$ cat config.mk
export PLATFORM = ihp-sg13g2
export DESIGN_NAME = cmp_serial
export DESIGN_NICKNAME = d
export VERILOG_FILES = /design/src/rtl/cmp_serial.sv
export SDC_FILE = /design/constraint.sdc
export NUM_CORES = 1
export LEC_CHECK = 0
export ABC_AREA = 1
export BUFFER_PORTS_ARGS = -buffer_cell sg13g2_buf_4
export CAP_MARGIN = 20
export CELL_PAD_IN_SITES_DETAIL_PLACEMENT = 1
export CELL_PAD_IN_SITES_GLOBAL_PLACEMENT = 2
export CORE_AREA = 18 18 97 100
export DETAILED_ROUTE_END_ITERATION = 12
export DIE_AREA = 0 0 115 118
export PLACE_DENSITY_LB_ADDON = 0.1
export SYNTH_ARGS = -nofsm -noshare
export SYNTH_HDL_FRONTEND = slang
export SYNTH_SLANG_ARGS = --single-unit
$ cat constraint.sdc
create_clock -name clk -period 1 [get_ports clk]
set_input_delay 0.1 -clock clk [delete_from_list [all_inputs] [get_ports clk]]
set_output_delay 0.1 -clock clk [all_outputs]
set_load 0.02 [all_outputs]
$ cat src/rtl/cmp_serial.sv
// Serial magnitude comparator: walks DIGIT-bit groups MSB first and reports
// l/e/g after a fixed N = WIDTH/DIGIT steps, in unsigned or two's complement mode.
module cmp_serial #(
    parameter int WIDTH = 8,
    parameter int DIGIT = 2
) (
    input  logic             clk,
    input  logic             rst,
    input  logic             start,
    input  logic             sgn,
    input  logic [WIDTH-1:0] a,
    input  logic [WIDTH-1:0] b,
    output logic             busy,
    output logic             done,
    output logic             l,
    output logic             e,
    output logic             g
);

    localparam int N  = WIDTH / DIGIT;
    localparam int CW = (N > 1) ? $clog2(N) : 1;
    localparam logic [WIDTH-1:0] MSB_MASK = WIDTH'(1) << (WIDTH - 1);

    typedef enum logic {
        IDLE = 1'b0,
        RUN  = 1'b1
    } state_t;

    state_t            state_q, state_d;
    logic [CW-1:0]     cnt_q, cnt_d;
    logic [WIDTH-1:0]  a_q, a_d;
    logic [WIDTH-1:0]  b_q, b_d;
    logic              dec_q, dec_d;
    logic              gt_q, gt_d;
    logic              done_q, done_d;
    logic              l_q, l_d;
    logic              e_q, e_d;
    logic              g_q, g_d;

    logic [DIGIT-1:0]  ga_s, gb_s;
    logic              last_s;
    logic              step_dec_s;
    logic              step_gt_s;

    // State register and all datapath flops, reset has priority over everything
    always_ff @(posedge clk) begin
        if (rst) begin
            state_q <= IDLE;
            cnt_q   <= {CW{1'b0}};
            a_q     <= {WIDTH{1'b0}};
            b_q     <= {WIDTH{1'b0}};
            dec_q   <= 1'b0;
            gt_q    <= 1'b0;
            done_q  <= 1'b0;
            l_q     <= 1'b0;
            e_q     <= 1'b0;
            g_q     <= 1'b0;
        end else begin
            state_q <= state_d;
            cnt_q   <= cnt_d;
            a_q     <= a_d;
            b_q     <= b_d;
            dec_q   <= dec_d;
            gt_q    <= gt_d;
            done_q  <= done_d;
            l_q     <= l_d;
            e_q     <= e_d;
            g_q     <= g_d;
        end
    end

    // Next-state logic
    always_comb begin
        state_d = state_q;
        case (state_q)
            IDLE: begin
                if (start) begin
                    state_d = RUN;
                end else begin
                    state_d = IDLE;
                end
            end
            RUN: begin
                if (last_s) begin
                    state_d = IDLE;
                end else begin
                    state_d = RUN;
                end
            end
            default: state_d = IDLE;
        endcase
    end

    // Current step: top group of each shifted operand; first difference wins and sticks
    always_comb begin
        ga_s       = a_q[WIDTH-1 -: DIGIT];
        gb_s       = b_q[WIDTH-1 -: DIGIT];
        last_s     = (state_q == RUN) && (cnt_q == CW'(N - 1));
        step_dec_s = dec_q | (ga_s != gb_s);
        if (dec_q) begin
            step_gt_s = gt_q;
        end else begin
            step_gt_s = (ga_s > gb_s);
        end
    end

    // Datapath: load with MSB offset conversion, then shift one group per step
    always_comb begin
        cnt_d  = cnt_q;
        a_d    = a_q;
        b_d    = b_q;
        dec_d  = dec_q;
        gt_d   = gt_q;
        done_d = 1'b0;
        l_d    = l_q;
        e_d    = e_q;
        g_d    = g_q;
        if ((state_q == IDLE) && start) begin
            cnt_d = {CW{1'b0}};
            a_d   = a ^ (sgn ? MSB_MASK : {WIDTH{1'b0}});
            b_d   = b ^ (sgn ? MSB_MASK : {WIDTH{1'b0}});
            dec_d = 1'b0;
            gt_d  = 1'b0;
        end else if (state_q == RUN) begin
            cnt_d = cnt_q + CW'(1);
            a_d   = a_q << DIGIT;
            b_d   = b_q << DIGIT;
            dec_d = step_dec_s;
            gt_d  = step_gt_s;
            if (last_s) begin
                done_d = 1'b1;
                l_d    = step_dec_s & ~step_gt_s;
                e_d    = ~step_dec_s;
                g_d    = step_dec_s & step_gt_s;
            end else begin
                done_d = 1'b0;
            end
        end else begin
            cnt_d = cnt_q;
        end
    end

    // Outputs: busy decodes the state flop, the rest come straight from flops
    always_comb begin
        busy = (state_q == RUN);
        done = done_q;
        l    = l_q;
        e    = e_q;
        g    = g_q;
    end

endmodule

# After elaboration in Yosys (flattened, before gate mapping)
# Cells that the tools add are included.
[word_totals] regBits=25 out_inout_bits=5 inputBits=20 word_cells=39
[op_classes] n_lt_le_gt_ge=1 addsub=1 bitwise=9 mux=10 reduce_logical=6 n_eq_ne=2
[op_table] cell="$mux 8" count=5
[op_table] cell="$xor 8x8->8" count=2
[op_table] cell="$mux 1" count=4
[op_table] cell="$not 1->1" count=4
[op_table] cell="$reduce_and 3->1" count=1
[op_table] cell="$reduce_or 3->1" count=1
[op_table] cell="$add 2x1->2 const B" count=1
[op_table] cell="$and 1x1->1" count=2
[op_table] cell="$eq 2x2->1 const B" count=1
[op_table] cell="$gt 2x2->1" count=1
[op_table] cell="$logic_and 1x1->1" count=2
[op_table] cell="$ne 2x2->1" count=1
[op_table] cell="$pmux 1 s2" count=1
[op_table] cell="$reduce_bool 2->1" count=1
[op_table] cell="$reduce_or 2->1" count=1
[op_table] cell="$or 1x1->1" count=1

# Depth between registers and ports, before layout
# Gate-level depths: netlist of the first run.
[logic_depth] depth_word=4 depth_mapped=8 ltp_nobuf=8

# Worst setup path before layout of the first run
# No wires, ideal clock.
[synth_path] path_type="flip-flop to flip-flop" from="reg state_q (netlist: busy)" to="reg l_q (netlist: l)" slack_ns=0.160 setup_time_ns=0.117 stages_incl_launch_ff=8 synth_period_minus_slack_ns=0.840 t_arrival_ns=0.723 path_cell_list="dfrbpq_1 > buf_16 > nand2_2 > nor2b_2 > nand2b_1 > a21oi_1 > nand2_1 > nand2_1"
[synth_via] elab_chain_cells=4 word_cells_on_any_way=5 cone_classes="2 x bitwise; 3 x reduce/logical"
[synth_rtl] element="start, declared" line_no="29" rtl="state_t state_q, state_d;"
[synth_rtl] element="start signal, assigned" line_no="59" rtl="state_q <= state_d;"
[synth_rtl] element="$not 1->1 (no line)"
[synth_rtl] element="$logic_and 1x1->1" line_no="118" rtl="if ((state_q == IDLE) && start) begin"
[synth_rtl] element="$not 1->1 (no line)"
[synth_rtl] element="$reduce_and 3->1 (no line) (*)"
[synth_rtl] element="end signal, assigned" line_no="66" rtl="l_q <= l_d;"
[synth_rtl] element="end, declared" line_no="36" rtl="logic l_q, l_d;"
# Mark *: on every way between the ends. The rest lies on a longest branch, timed or not.
# A chain may end at the register's enable or synchronous reset.

# Worst setup path in the final report of the first run
[layout_path] from="reg state_q (netlist: busy)" to="reg a_q[3]"
[layout_via] elab_chain_cells=3 word_cells_on_any_way=4 cone_classes="1 x mux; 1 x bitwise; 2 x reduce/logical"
[layout_rtl] element="$not 1->1 (no line)"
[layout_rtl] element="$logic_and 1x1->1" line_no="118"
[layout_rtl] element="$mux 8 / $reduce_bool 2->1 (equally long branches)"
[layout_rtl] element="end signal, assigned" line_no="50" rtl="a_q <= {WIDTH{1'b0}};"
[layout_rtl] element="end, declared" line_no="31" rtl="logic [WIDTH-1:0] a_q, a_d;"
# Several ways; a longest one is shown, not always the timed one.

==> results_dict.tcl, run 1 <==
set metrics [dict create \
    status "complete, no violations" \
    cts_buffers 5 \
    start_kind "flop" \
    clockPowerShare_pct 21.0 \
    area_delta_synth_final_pct 25.3 \
    cts_tree "built" \
    critPathKind "reg -> reg" \
    drv_slew 0 \
    globalRoute.totalOverflow 0 \
    ant_nets 0 \
    portBuffers 24 \
    p_sw_mw 0.345 \
    dpl_cell_area_um2 2650 \
    num_vias 946 \
    reg2reg_to "a_q[3]$_SDFFE_PP0P_" \
    power_density_nw_per_um2 740 \
    taps 0 \
    clk_latency_ns 0.20 \
    drc 0 \
    wl_per_cell_um 22.1 \
    rows 21 \
    hp-class "in -> reg" \
    cts_setup_buffers 0 \
    arrival_ns 0.98 \
    antenna_found_initial 0 \
    seqPwrFrac_pct 70.2 \
    core_um2 6250 \
    endpoint_kind "flop" \
    hold_ws_ns 0.0548 \
    die_w_um 115 \
    layout.cells.most_common "buf_4" \
    syn-cell-area_um2 2180 \
    synth.distinct_cells 21 \
    grt_pass1_wl_um 6540 \
    maxCapViolations 0 \
    fin_skew_ns 0.00494 \
    die_y_um 118 \
    cts_resized 0 \
    fmaxAchievable_mhz 1100 \
    gp_congestion 0.486 \
    reg2reg_depth 4 \
    setup_violations 0 \
    power_frac_comb_pct 8.9 \
    fin_cells 185 \
    ir_drop_v 0.0188 \
    place_inst 177 \
    viasPerCell 5.11 \
    clk_pin_slew_worst_paths_ns 0.05 \
    hold_depth 2 \
    ff2ff_setup_slack_ns 0.09 \
    avgSynthCellArea_um2 17.5 \
    hpwl_um 3220 \
    finalWirelength_um 4100 \
    layout_common_cells "buf_4 (29), dfrbpq_1 (25), tiehi (25)" \
    cts_sinks 25 \
    drt_iter0_drc 30 \
    fp.dieArea_um2 13600 \
    start_util_pct 35.0 \
    rsz0062_at_grt "no" \
    synth-seq-cells 25 \
    cell_internal_pwr_mw 1.68 \
    grt_max_degree 9 \
    antennaDiodeCount 0 \
    min_period_ns 0.910 \
    synthCells 125 \
    seq_area_frac_synth_pct 56.1 \
    track_usage_pct 4.48 \
    holdPathEnd "b_q[7]$_SDFFE_PP0P_" \
    dr.pass1.iters 4 \
    cp.required_ns 1.07 \
    relSlewSlack_pct 93.6 \
    worstHoldStart "rst" \
    leakagePower_nw 216 \
    grt_pass1_vias 1110 \
    fin_crit_sh_pct 91.0 \
    sw_frac_of_total_pct 17.0 \
    drv_fanout 0 \
    cts-root-buf "buf_4" \
    cts_hold_buf 0 \
    finalSetupTns_ns 0 \
    yosys_warnings 1 \
    cts_buffer_depth 2 \
    hold_viol_final 0 \
    tightest_slew_ns 0.160 \
    h-tree-depth 2 \
    final_layout_size_suffix_gt1_share_pct 18.4 \
    final_nets 204 \
    post-route-cell-area_um2 2740 \
    cp_max_fo 8 \
    rr_startpoint "busy$_SDFF_PP0_" \
    io_pins 25 \
]
## per-layer routing
layer	vias to the layer above	routed length (µm)	GRT usage, %
Metal4	0	21	0
Metal5	-	0	0
Metal1	534	-	-
Metal2	408	2290	10.9
Metal3	4	1790	7.31
## how the worst max path moves through the flow
stage	from	endpoint
global placement	busy$_SDFF_PP0_	a_q[7]$_SDFFE_PP0P_
CTS	busy$_SDFF_PP0_	a_q[3]$_SDFFE_PP0P_
detailed placement	busy$_SDFF_PP0_	cnt_q[0]$_SDFFE_PP0P_
floorplan	busy$_SDFF_PP0_	l$_SDFFE_PP0P_
finish	busy$_SDFF_PP0_	a_q[3]$_SDFFE_PP0P_
global route	busy$_SDFF_PP0_	a_q[3]$_SDFFE_PP0P_
## synthesized netlist by cell type
| library cell | count | area, µm² |
|---|---|---|
| buf_8 | 3 | 70.8 |
| buf_16 | 1 | 45.4 |
| nor2b_2 | 1 | 12.7 |
| xor2_1 | 2 | 29.0 |
| inv_2 | 1 | 7.26 |
| dfrbpq_1 | 25 | 1220 |
| nor2b_1 | 9 | 81.6 |
| nor2_2 | 1 | 10.9 |
| nand2_2 | 1 | 10.9 |
| inv_1 | 11 | 59.9 |
| a221oi_1 | 8 | 116 |
| buf_2 | 1 | 9.07 |
| o21ai_1 | 6 | 54.4 |
| nand2_1 | 14 | 102 |
| a21oi_1 | 9 | 81.6 |
| nand2b_1 | 2 | 18.1 |
| nor2_1 | 19 | 138 |
| nor4_1 | 1 | 10.9 |
| tiehi | 1 | 7.26 |
| buf_1 | 1 | 7.26 |
| a22oi_1 | 8 | 86.8 |
## cells by family (layout without fill, tap and decap cells)
logic type / Yosys count / after routing / synth area share [%]
AO/OA/AOI/OAI: 31 / 31 / 15.5
XOR/XNOR: 2 / 2 / 1.33
buffers and inverters: 18 / 54 / 9.14
flip-flops: 25 / 25 / 56.1
AND/OR/NAND/NOR: 48 / 48 / 17.6
other: 1 / 25 / 0.332
## sequential cells by signal (all words and copies together), names as in the netlist
register	flops
a_q	8
b_q	8
cnt_q	2
busy	1
dec_q	1
done	1
e	1
g	1
gt_q	1
l	1
## per-stage QoR
step	power [mW]	utilization, %	worst slack, ns
final	2.03	43.8	0.0897
after floorplan	1.56	-	0.160
after CTS	2.05	43.8	0.0749
after global routing	2.11	43.8	0.00155
after global placement	1.62	42.4	0.148
after detailed placement	1.62	42.4	0.109
## worst max-delay path, stage by stage, from the launching register on
cell and delay (ns):
dfrbpq_1 0.23, buf_1 0.17, buf_1 0.18, a22oi_1 0.10, a21oi_1 0.09
## power by group through the flow
stage	Sequential (mW)	Combinational, mW	Clock, mW
after floorplan	1.44	0.125	0
after global placement	1.44	0.177	0
after detailed placement	1.44	0.181	0
after CTS	1.42	0.182	0.442
after global routing	1.42	0.203	0.483
final	1.42	0.180	0.425
## cell type report
class                           instances  area, µm²
Clock buffer                            5       72.6
Clock inverter                          3       16.3
Fill cell                             447       3510
Inverter                               12       67.1
Multi-Input combinational cell         81        753
Sequential cell                        25       1220
Tie cell                               25        181
Timing Repair Buffer                   34        423
Power figures use the tool's default switching activity.
==> run 2: changes to the inputs <==
Settings changed: CORE_AREA 18 18 97 100 to 18 18 85 115, DIE_AREA 0 0 115 118 to 0 0 103 133.
==> run 2 against run 1 <==
Final area rose by 0.40%. Via count rose by 0.42%. Combinational power barely moved. Hold slack improved by 0.0097 ns. Clock power fell by 1%. Critical path type unchanged. Highest routed layer unchanged.
==> results_dict.tcl, run 2 (synthesized netlist as in run 1, its figures left out) <==
set metrics [dict create \
    cp_common_cell "nand2_1" \
    path_cells "inv_1, nand2_1, nand2_1, nor2b_1, inv_1, nor2_1, nand2_1, o21ai_1" \
    ant_nets 0 \
    clk_pin_slew_worst_paths_ns 0.05 \
    seqPwrFrac_pct 70.3 \
    dp_slack_ns 0.120 \
    maxCapViolations 0 \
    start_kind "flop" \
    top_usage_layer "Metal2" \
    antenna_found_initial 0 \
    cp.buffers_inverters 2 \
    critPathKind "reg -> reg" \
    utilization_pct 43.6 \
    drt_iter0_drc 39 \
    finalSetupTns_ns 0 \
    cts_sinks 25 \
    io_pins 25 \
    cts_buffer_depth 2 \
    portBuffers 24 \
    clk_latency_ns 0.20 \
    start_util_pct 34.6 \
    setup_violations 0 \
    fin_skew_ns 0.00320 \
    tightest_slew_ns 0.172 \
    drv_fanout 0 \
    dr.pass1.iters 4 \
    worst_slack_ns 0.129 \
    dpl_cell_area_um2 2660 \
    clockPowerShare_pct 20.7 \
    fmaxAchievable_mhz 1150 \
    ir_drop_v 0.00599 \
    relSlewSlack_pct 93.1 \
    grt_pass1_vias 1042 \
    hpwl_um 3330 \
    wl_per_cell_um 22.5 \
    fin_crit_sh_pct 87.1 \
    core_um2 6310 \
    fillerInstances 463 \
    h-tree-depth 2 \
    power_density_nw_per_um2 737 \
    final_nets 205 \
    p_sw_mw 0.342 \
    drc 0 \
    area_delta_synth_final_pct 25.8 \
    cts_buffers 5 \
    antennaDiodeCount 0 \
    worstHoldStart "rst" \
    grt_util_metal2_pct 13.0 \
    taps 0 \
    critPathMaxStageDelay_ns 0.20 \
    min_period_ns 0.871 \
    track_usage_pct 4.63 \
    rr_startpoint "a_q[7]$_SDFFE_PP0P_" \
    gp_congestion 0.483 \
    slowest_stage "dfrbpq_1" \
    grt_use_metal4_pct 0 \
    drv_slew 0 \
    layout.cells.most_common "buf_4" \
    status "complete, no violations" \
    final_layout_size_suffix_gt1_share_pct 19.4 \
    die_w_um 103 \
    hold_ws_ns 0.0645 \
    hold_viol_final 0 \
    viasPerCell 5.11 \
    grt_pass1_wl_um 6670 \
    cts-root-buf "buf_4" \
    rsz0062_at_grt "no" \
    num_vias 950 \
    leakagePower_nw 217 \
    die_y_um 133 \
    cts_setup_buffers 0 \
    cp.required_ns 1.07 \
    power_frac_comb_pct 8.9 \
    layout_common_cells "buf_4 (29), tiehi (25), dfrbpq_1 (24)" \
    fp.dieArea_um2 13700 \
    endpoint_kind "flop" \
    sw_frac_of_total_pct 16.9 \
    cp_top_family "simple AND/OR/NAND/NOR gates" \
    crit_path_start "a_q[7]$_SDFFE_PP0P_" \
    arrival_ns 0.94 \
    largestRegisters "a_q x8, b_q x8, cnt_q x2" \
    globalRoute.totalOverflow 0 \
    cts_tree "built" \
    grt_max_degree 9 \
    cp_max_fo 3 \
    hp-class "in -> reg" \
    grtUsagemetal3_pct 6.48 \
    finalWirelength_um 4190 \
    post-route-cell-area_um2 2750 \
    cell_internal_pwr_mw 1.68 \
    rows 25 \
]
-- run 2: path summary, 6_finish.rpt --
kind / to / slack [ns] / cells past startpoint
hold / removal: b_q[5]$_SDFFE_PP0P_ / 0.06 / 2
setup reg to reg: e$_SDFFE_PP0P_ / 0.13 / 8
setup / recovery: e$_SDFFE_PP0P_ / 0.13 / 8
hold reg to reg: l$_SDFFE_PP0P_ / 0.30 / 2
-- run 2: routing by layer --
layer   routed length (µm)  vias to the layer above
Metal1                   -                      539
Metal2                2530                      403
Metal5                   0                        -
Metal4                  43                        0
Metal3                1620                        8
-- run 2: cell type report --
class | count | area, µm² | share of cell area, %
clock buffers | 5 | 72.6 | 2.64
tie cells | 25 | 181 | 6.60
flip-flops and latches | 25 | 1230 | 44.6
multi-input cells | 81 | 753 | 27.4
repair buffers | 35 | 432 | 15.7
clock inverters | 3 | 16.3 | 0.594
inverters | 12 | 67.1 | 2.44
-- run 2: power by group through the flow --
stage / Sequential (mW) / Combinational [mW] / Clock [mW]
floorplan: 1.44 / 0.125 / 0
global placement: 1.44 / 0.178 / 0
detailed placement: 1.44 / 0.180 / 0
CTS: 1.42 / 0.181 / 0.446
global route: 1.43 / 0.204 / 0.485
finish: 1.43 / 0.181 / 0.420
-- run 2: timing repair --
action                                  CTS  global route
endpoints found under the setup margin    0             1
resized for setup                         0             1
hold endpoints to repair                  0             0
hold buffers                              0             0
-- run 2: metrics by stage --
| stage | instances | power (mW) |
|---|---|---|
| 2_1_floorplan | 149 | 1.56 |
| 3_3_place_gp | 178 | 1.62 |
| 3_5_place_dp | 178 | 1.62 |
| 4_1_cts | 186 | 2.05 |
| 5_1_grt | 186 | 2.12 |
| 6_report | 186 | 2.03 |
-- run 2: worst reg2reg max path, stage delays in order, from the launching register on --
cell and delay (ns):
dfrbpq_1 0.20, inv_1 0.06, nand2_1 0.04, nand2_1 0.06
nor2b_1 0.09, inv_1 0.04, nor2_1 0.13, nand2_1 0.08
o21ai_1 0.04
==> run 3: changes to the inputs <==
Settings changed: PLACE_DENSITY_LB_ADDON 0.1 to 0.15.
==> run 3 against run 2 <==
Clock-buffer cell count is the same. Non-clock buffer count shrank 2. Via count is the same. Largest power group unchanged. First-iteration DRC count grew 54%. Global-route usage grew 0.18 points. Core utilization is the same.
==> results_dict.tcl, run 3 (synthesized netlist as in run 1, its figures left out) <==
set metrics [dict create \
    status "complete, no violations" \
    grt_pass1_vias 1047 \
    die_y_um 133 \
    p_sw_mw 0.347 \
    die_w_um 103 \
    tightest_slew_ns 0.213 \
    cts_tree "built" \
    taps 0 \
    cts_resized 0 \
    clockPowerShare_pct 20.9 \
    endpoint_kind "flop" \
    antenna_found_initial 0 \
    maxCapViolations 0 \
    start_kind "flop" \
    rsz0062_at_grt "no" \
    fillerInstances 453 \
    drt_iter0_drc 60 \
    cp.required_ns 1.07 \
    rows 25 \
    hold_ws_ns 0.0672 \
    portBuffers 24 \
    setup_violations 0 \
    arrival_ns 0.97 \
    viasPerCell 5.16 \
    min_period_ns 0.895 \
    final_nets 203 \
    clk_latency_ns 0.19 \
    critPathKind "reg -> reg" \
    num_vias 950 \
    clk_pin_slew_worst_paths_ns 0.05 \
    power_density_nw_per_um2 739 \
    cp_max_fo 8 \
    cts_buffers 5 \
    cts_sinks 25 \
    hpwl_um 3400 \
    cts_hold_buf 0 \
    hp-class "in -> reg" \
    start_util_pct 34.6 \
    fin_crit_sh_pct 89.5 \
    grt_pass1_wl_um 6980 \
    ir_drop_v 0.0109 \
    power_frac_comb_pct 9.0 \
    wl_per_cell_um 23.3 \
    finalWirelength_um 4300 \
    hold_viol_final 0 \
    dr.pass1.iters 2 \
    seqPwrFrac_pct 70.1 \
    fp.dieArea_um2 13700 \
    path_cells "nor2_2, buf_1, a221oi_1, nor2_1" \
    place_inst 176 \
    cts_buffer_depth 2 \
    grt_max_degree 9 \
    track_usage_pct 4.82 \
    cell_internal_pwr_mw 1.69 \
    critPathMaxStageDelay_ns 0.25 \
    cts_setup_buffers 0 \
    relSlewSlack_pct 91.5 \
    leakagePower_nw 218 \
    fin_cells 184 \
    antennaDiodeCount 0 \
    ff2ff_setup_slack_ns 0.11 \
    core_um2 6310 \
    largestRegisters "a_q x8, b_q x8, cnt_q x2" \
    finalSetupTns_ns 0 \
    globalRoute.totalOverflow 0 \
    fin_skew_ns 0.00422 \
    layout_common_cells "buf_4 (29), dfrbpq_1 (25), tiehi (25)" \
    slowest_stage "dfrbpq_1" \
    sw_frac_of_total_pct 17.1 \
    ant_nets 0 \
    final_layout_size_suffix_gt1_share_pct 19.6 \
    area_delta_synth_final_pct 25.8 \
    h-tree-depth 2 \
    fmaxAchievable_mhz 1120 \
    gp_congestion 0.484 \
    drc 0 \
    drv_slew 0 \
    cts-root-buf "buf_4" \
    drv_fanout 0 \
    io_pins 25 \
    layout.cells.most_common "buf_4" \
]
==> run 3: final cells by class <==
class | instances | area [µm²] | area share (%)
timing repair buffer | 33 | 434 | 15.8
tie | 25 | 181 | 6.60
clock buffer | 5 | 72.6 | 2.64
inverter | 12 | 67.1 | 2.44
sequential | 25 | 1220 | 44.6
clock inverter | 3 | 16.3 | 0.594
multi-input combinational | 81 | 753 | 27.4
==> run 3: through the flow <==
stage | worst slack [ns] | power (mW) | util [%] | cell area (µm²)
2_1_floorplan | 0.160 | 1.56 | - | 2360
3_3_place_gp | 0.168 | 1.62 | 42.2 | 2660
3_5_place_dp | 0.118 | 1.63 | 42.2 | 2660
4_1_cts | 0.101 | 2.05 | 43.6 | 2750
5_1_grt | 0.0218 | 2.13 | 43.6 | 2750
6_report | 0.105 | 2.03 | 43.6 | 2750
==> run 3: layer usage <==
metal	up-vias	wire length [µm]	GRT usage, %
Metal5	-	0	0
Metal4	0	0	0
Metal3	0	1670	6.82
Metal2	413	2620	13.4
Metal1	537	-	-
==> run 3: power groups by stage <==
stage	registers [mW]	clock network, mW	logic (mW)
2_1_floorplan	1.44	0	0.125
5_1_grt	1.43	0.495	0.206
3_5_place_dp	1.44	0	0.184
4_1_cts	1.42	0.442	0.185
6_report	1.42	0.425	0.184
3_3_place_gp	1.44	0	0.177
==> run 3: worst max-delay path, delay by kind of cell (launching register included) <==
family | cells | cell delay (ns)
compound gates | 1 | 0.09
flops | 1 | 0.25
simple gates | 2 | 0.29
buf+inv | 1 | 0.14
==> run 3: worst paths after layout <==
path	depth (start not counted)	end	startpoint
hold / removal	2	a_q[6]$_SDFFE_PP0P_	rst
setup reg to reg	4	a_q[2]$_SDFFE_PP0P_	busy$_SDFF_PP0_
hold reg to reg	2	l$_SDFFE_PP0P_	l$_SDFFE_PP0P_
setup / recovery	4	a_q[2]$_SDFFE_PP0P_	busy$_SDFF_PP0_
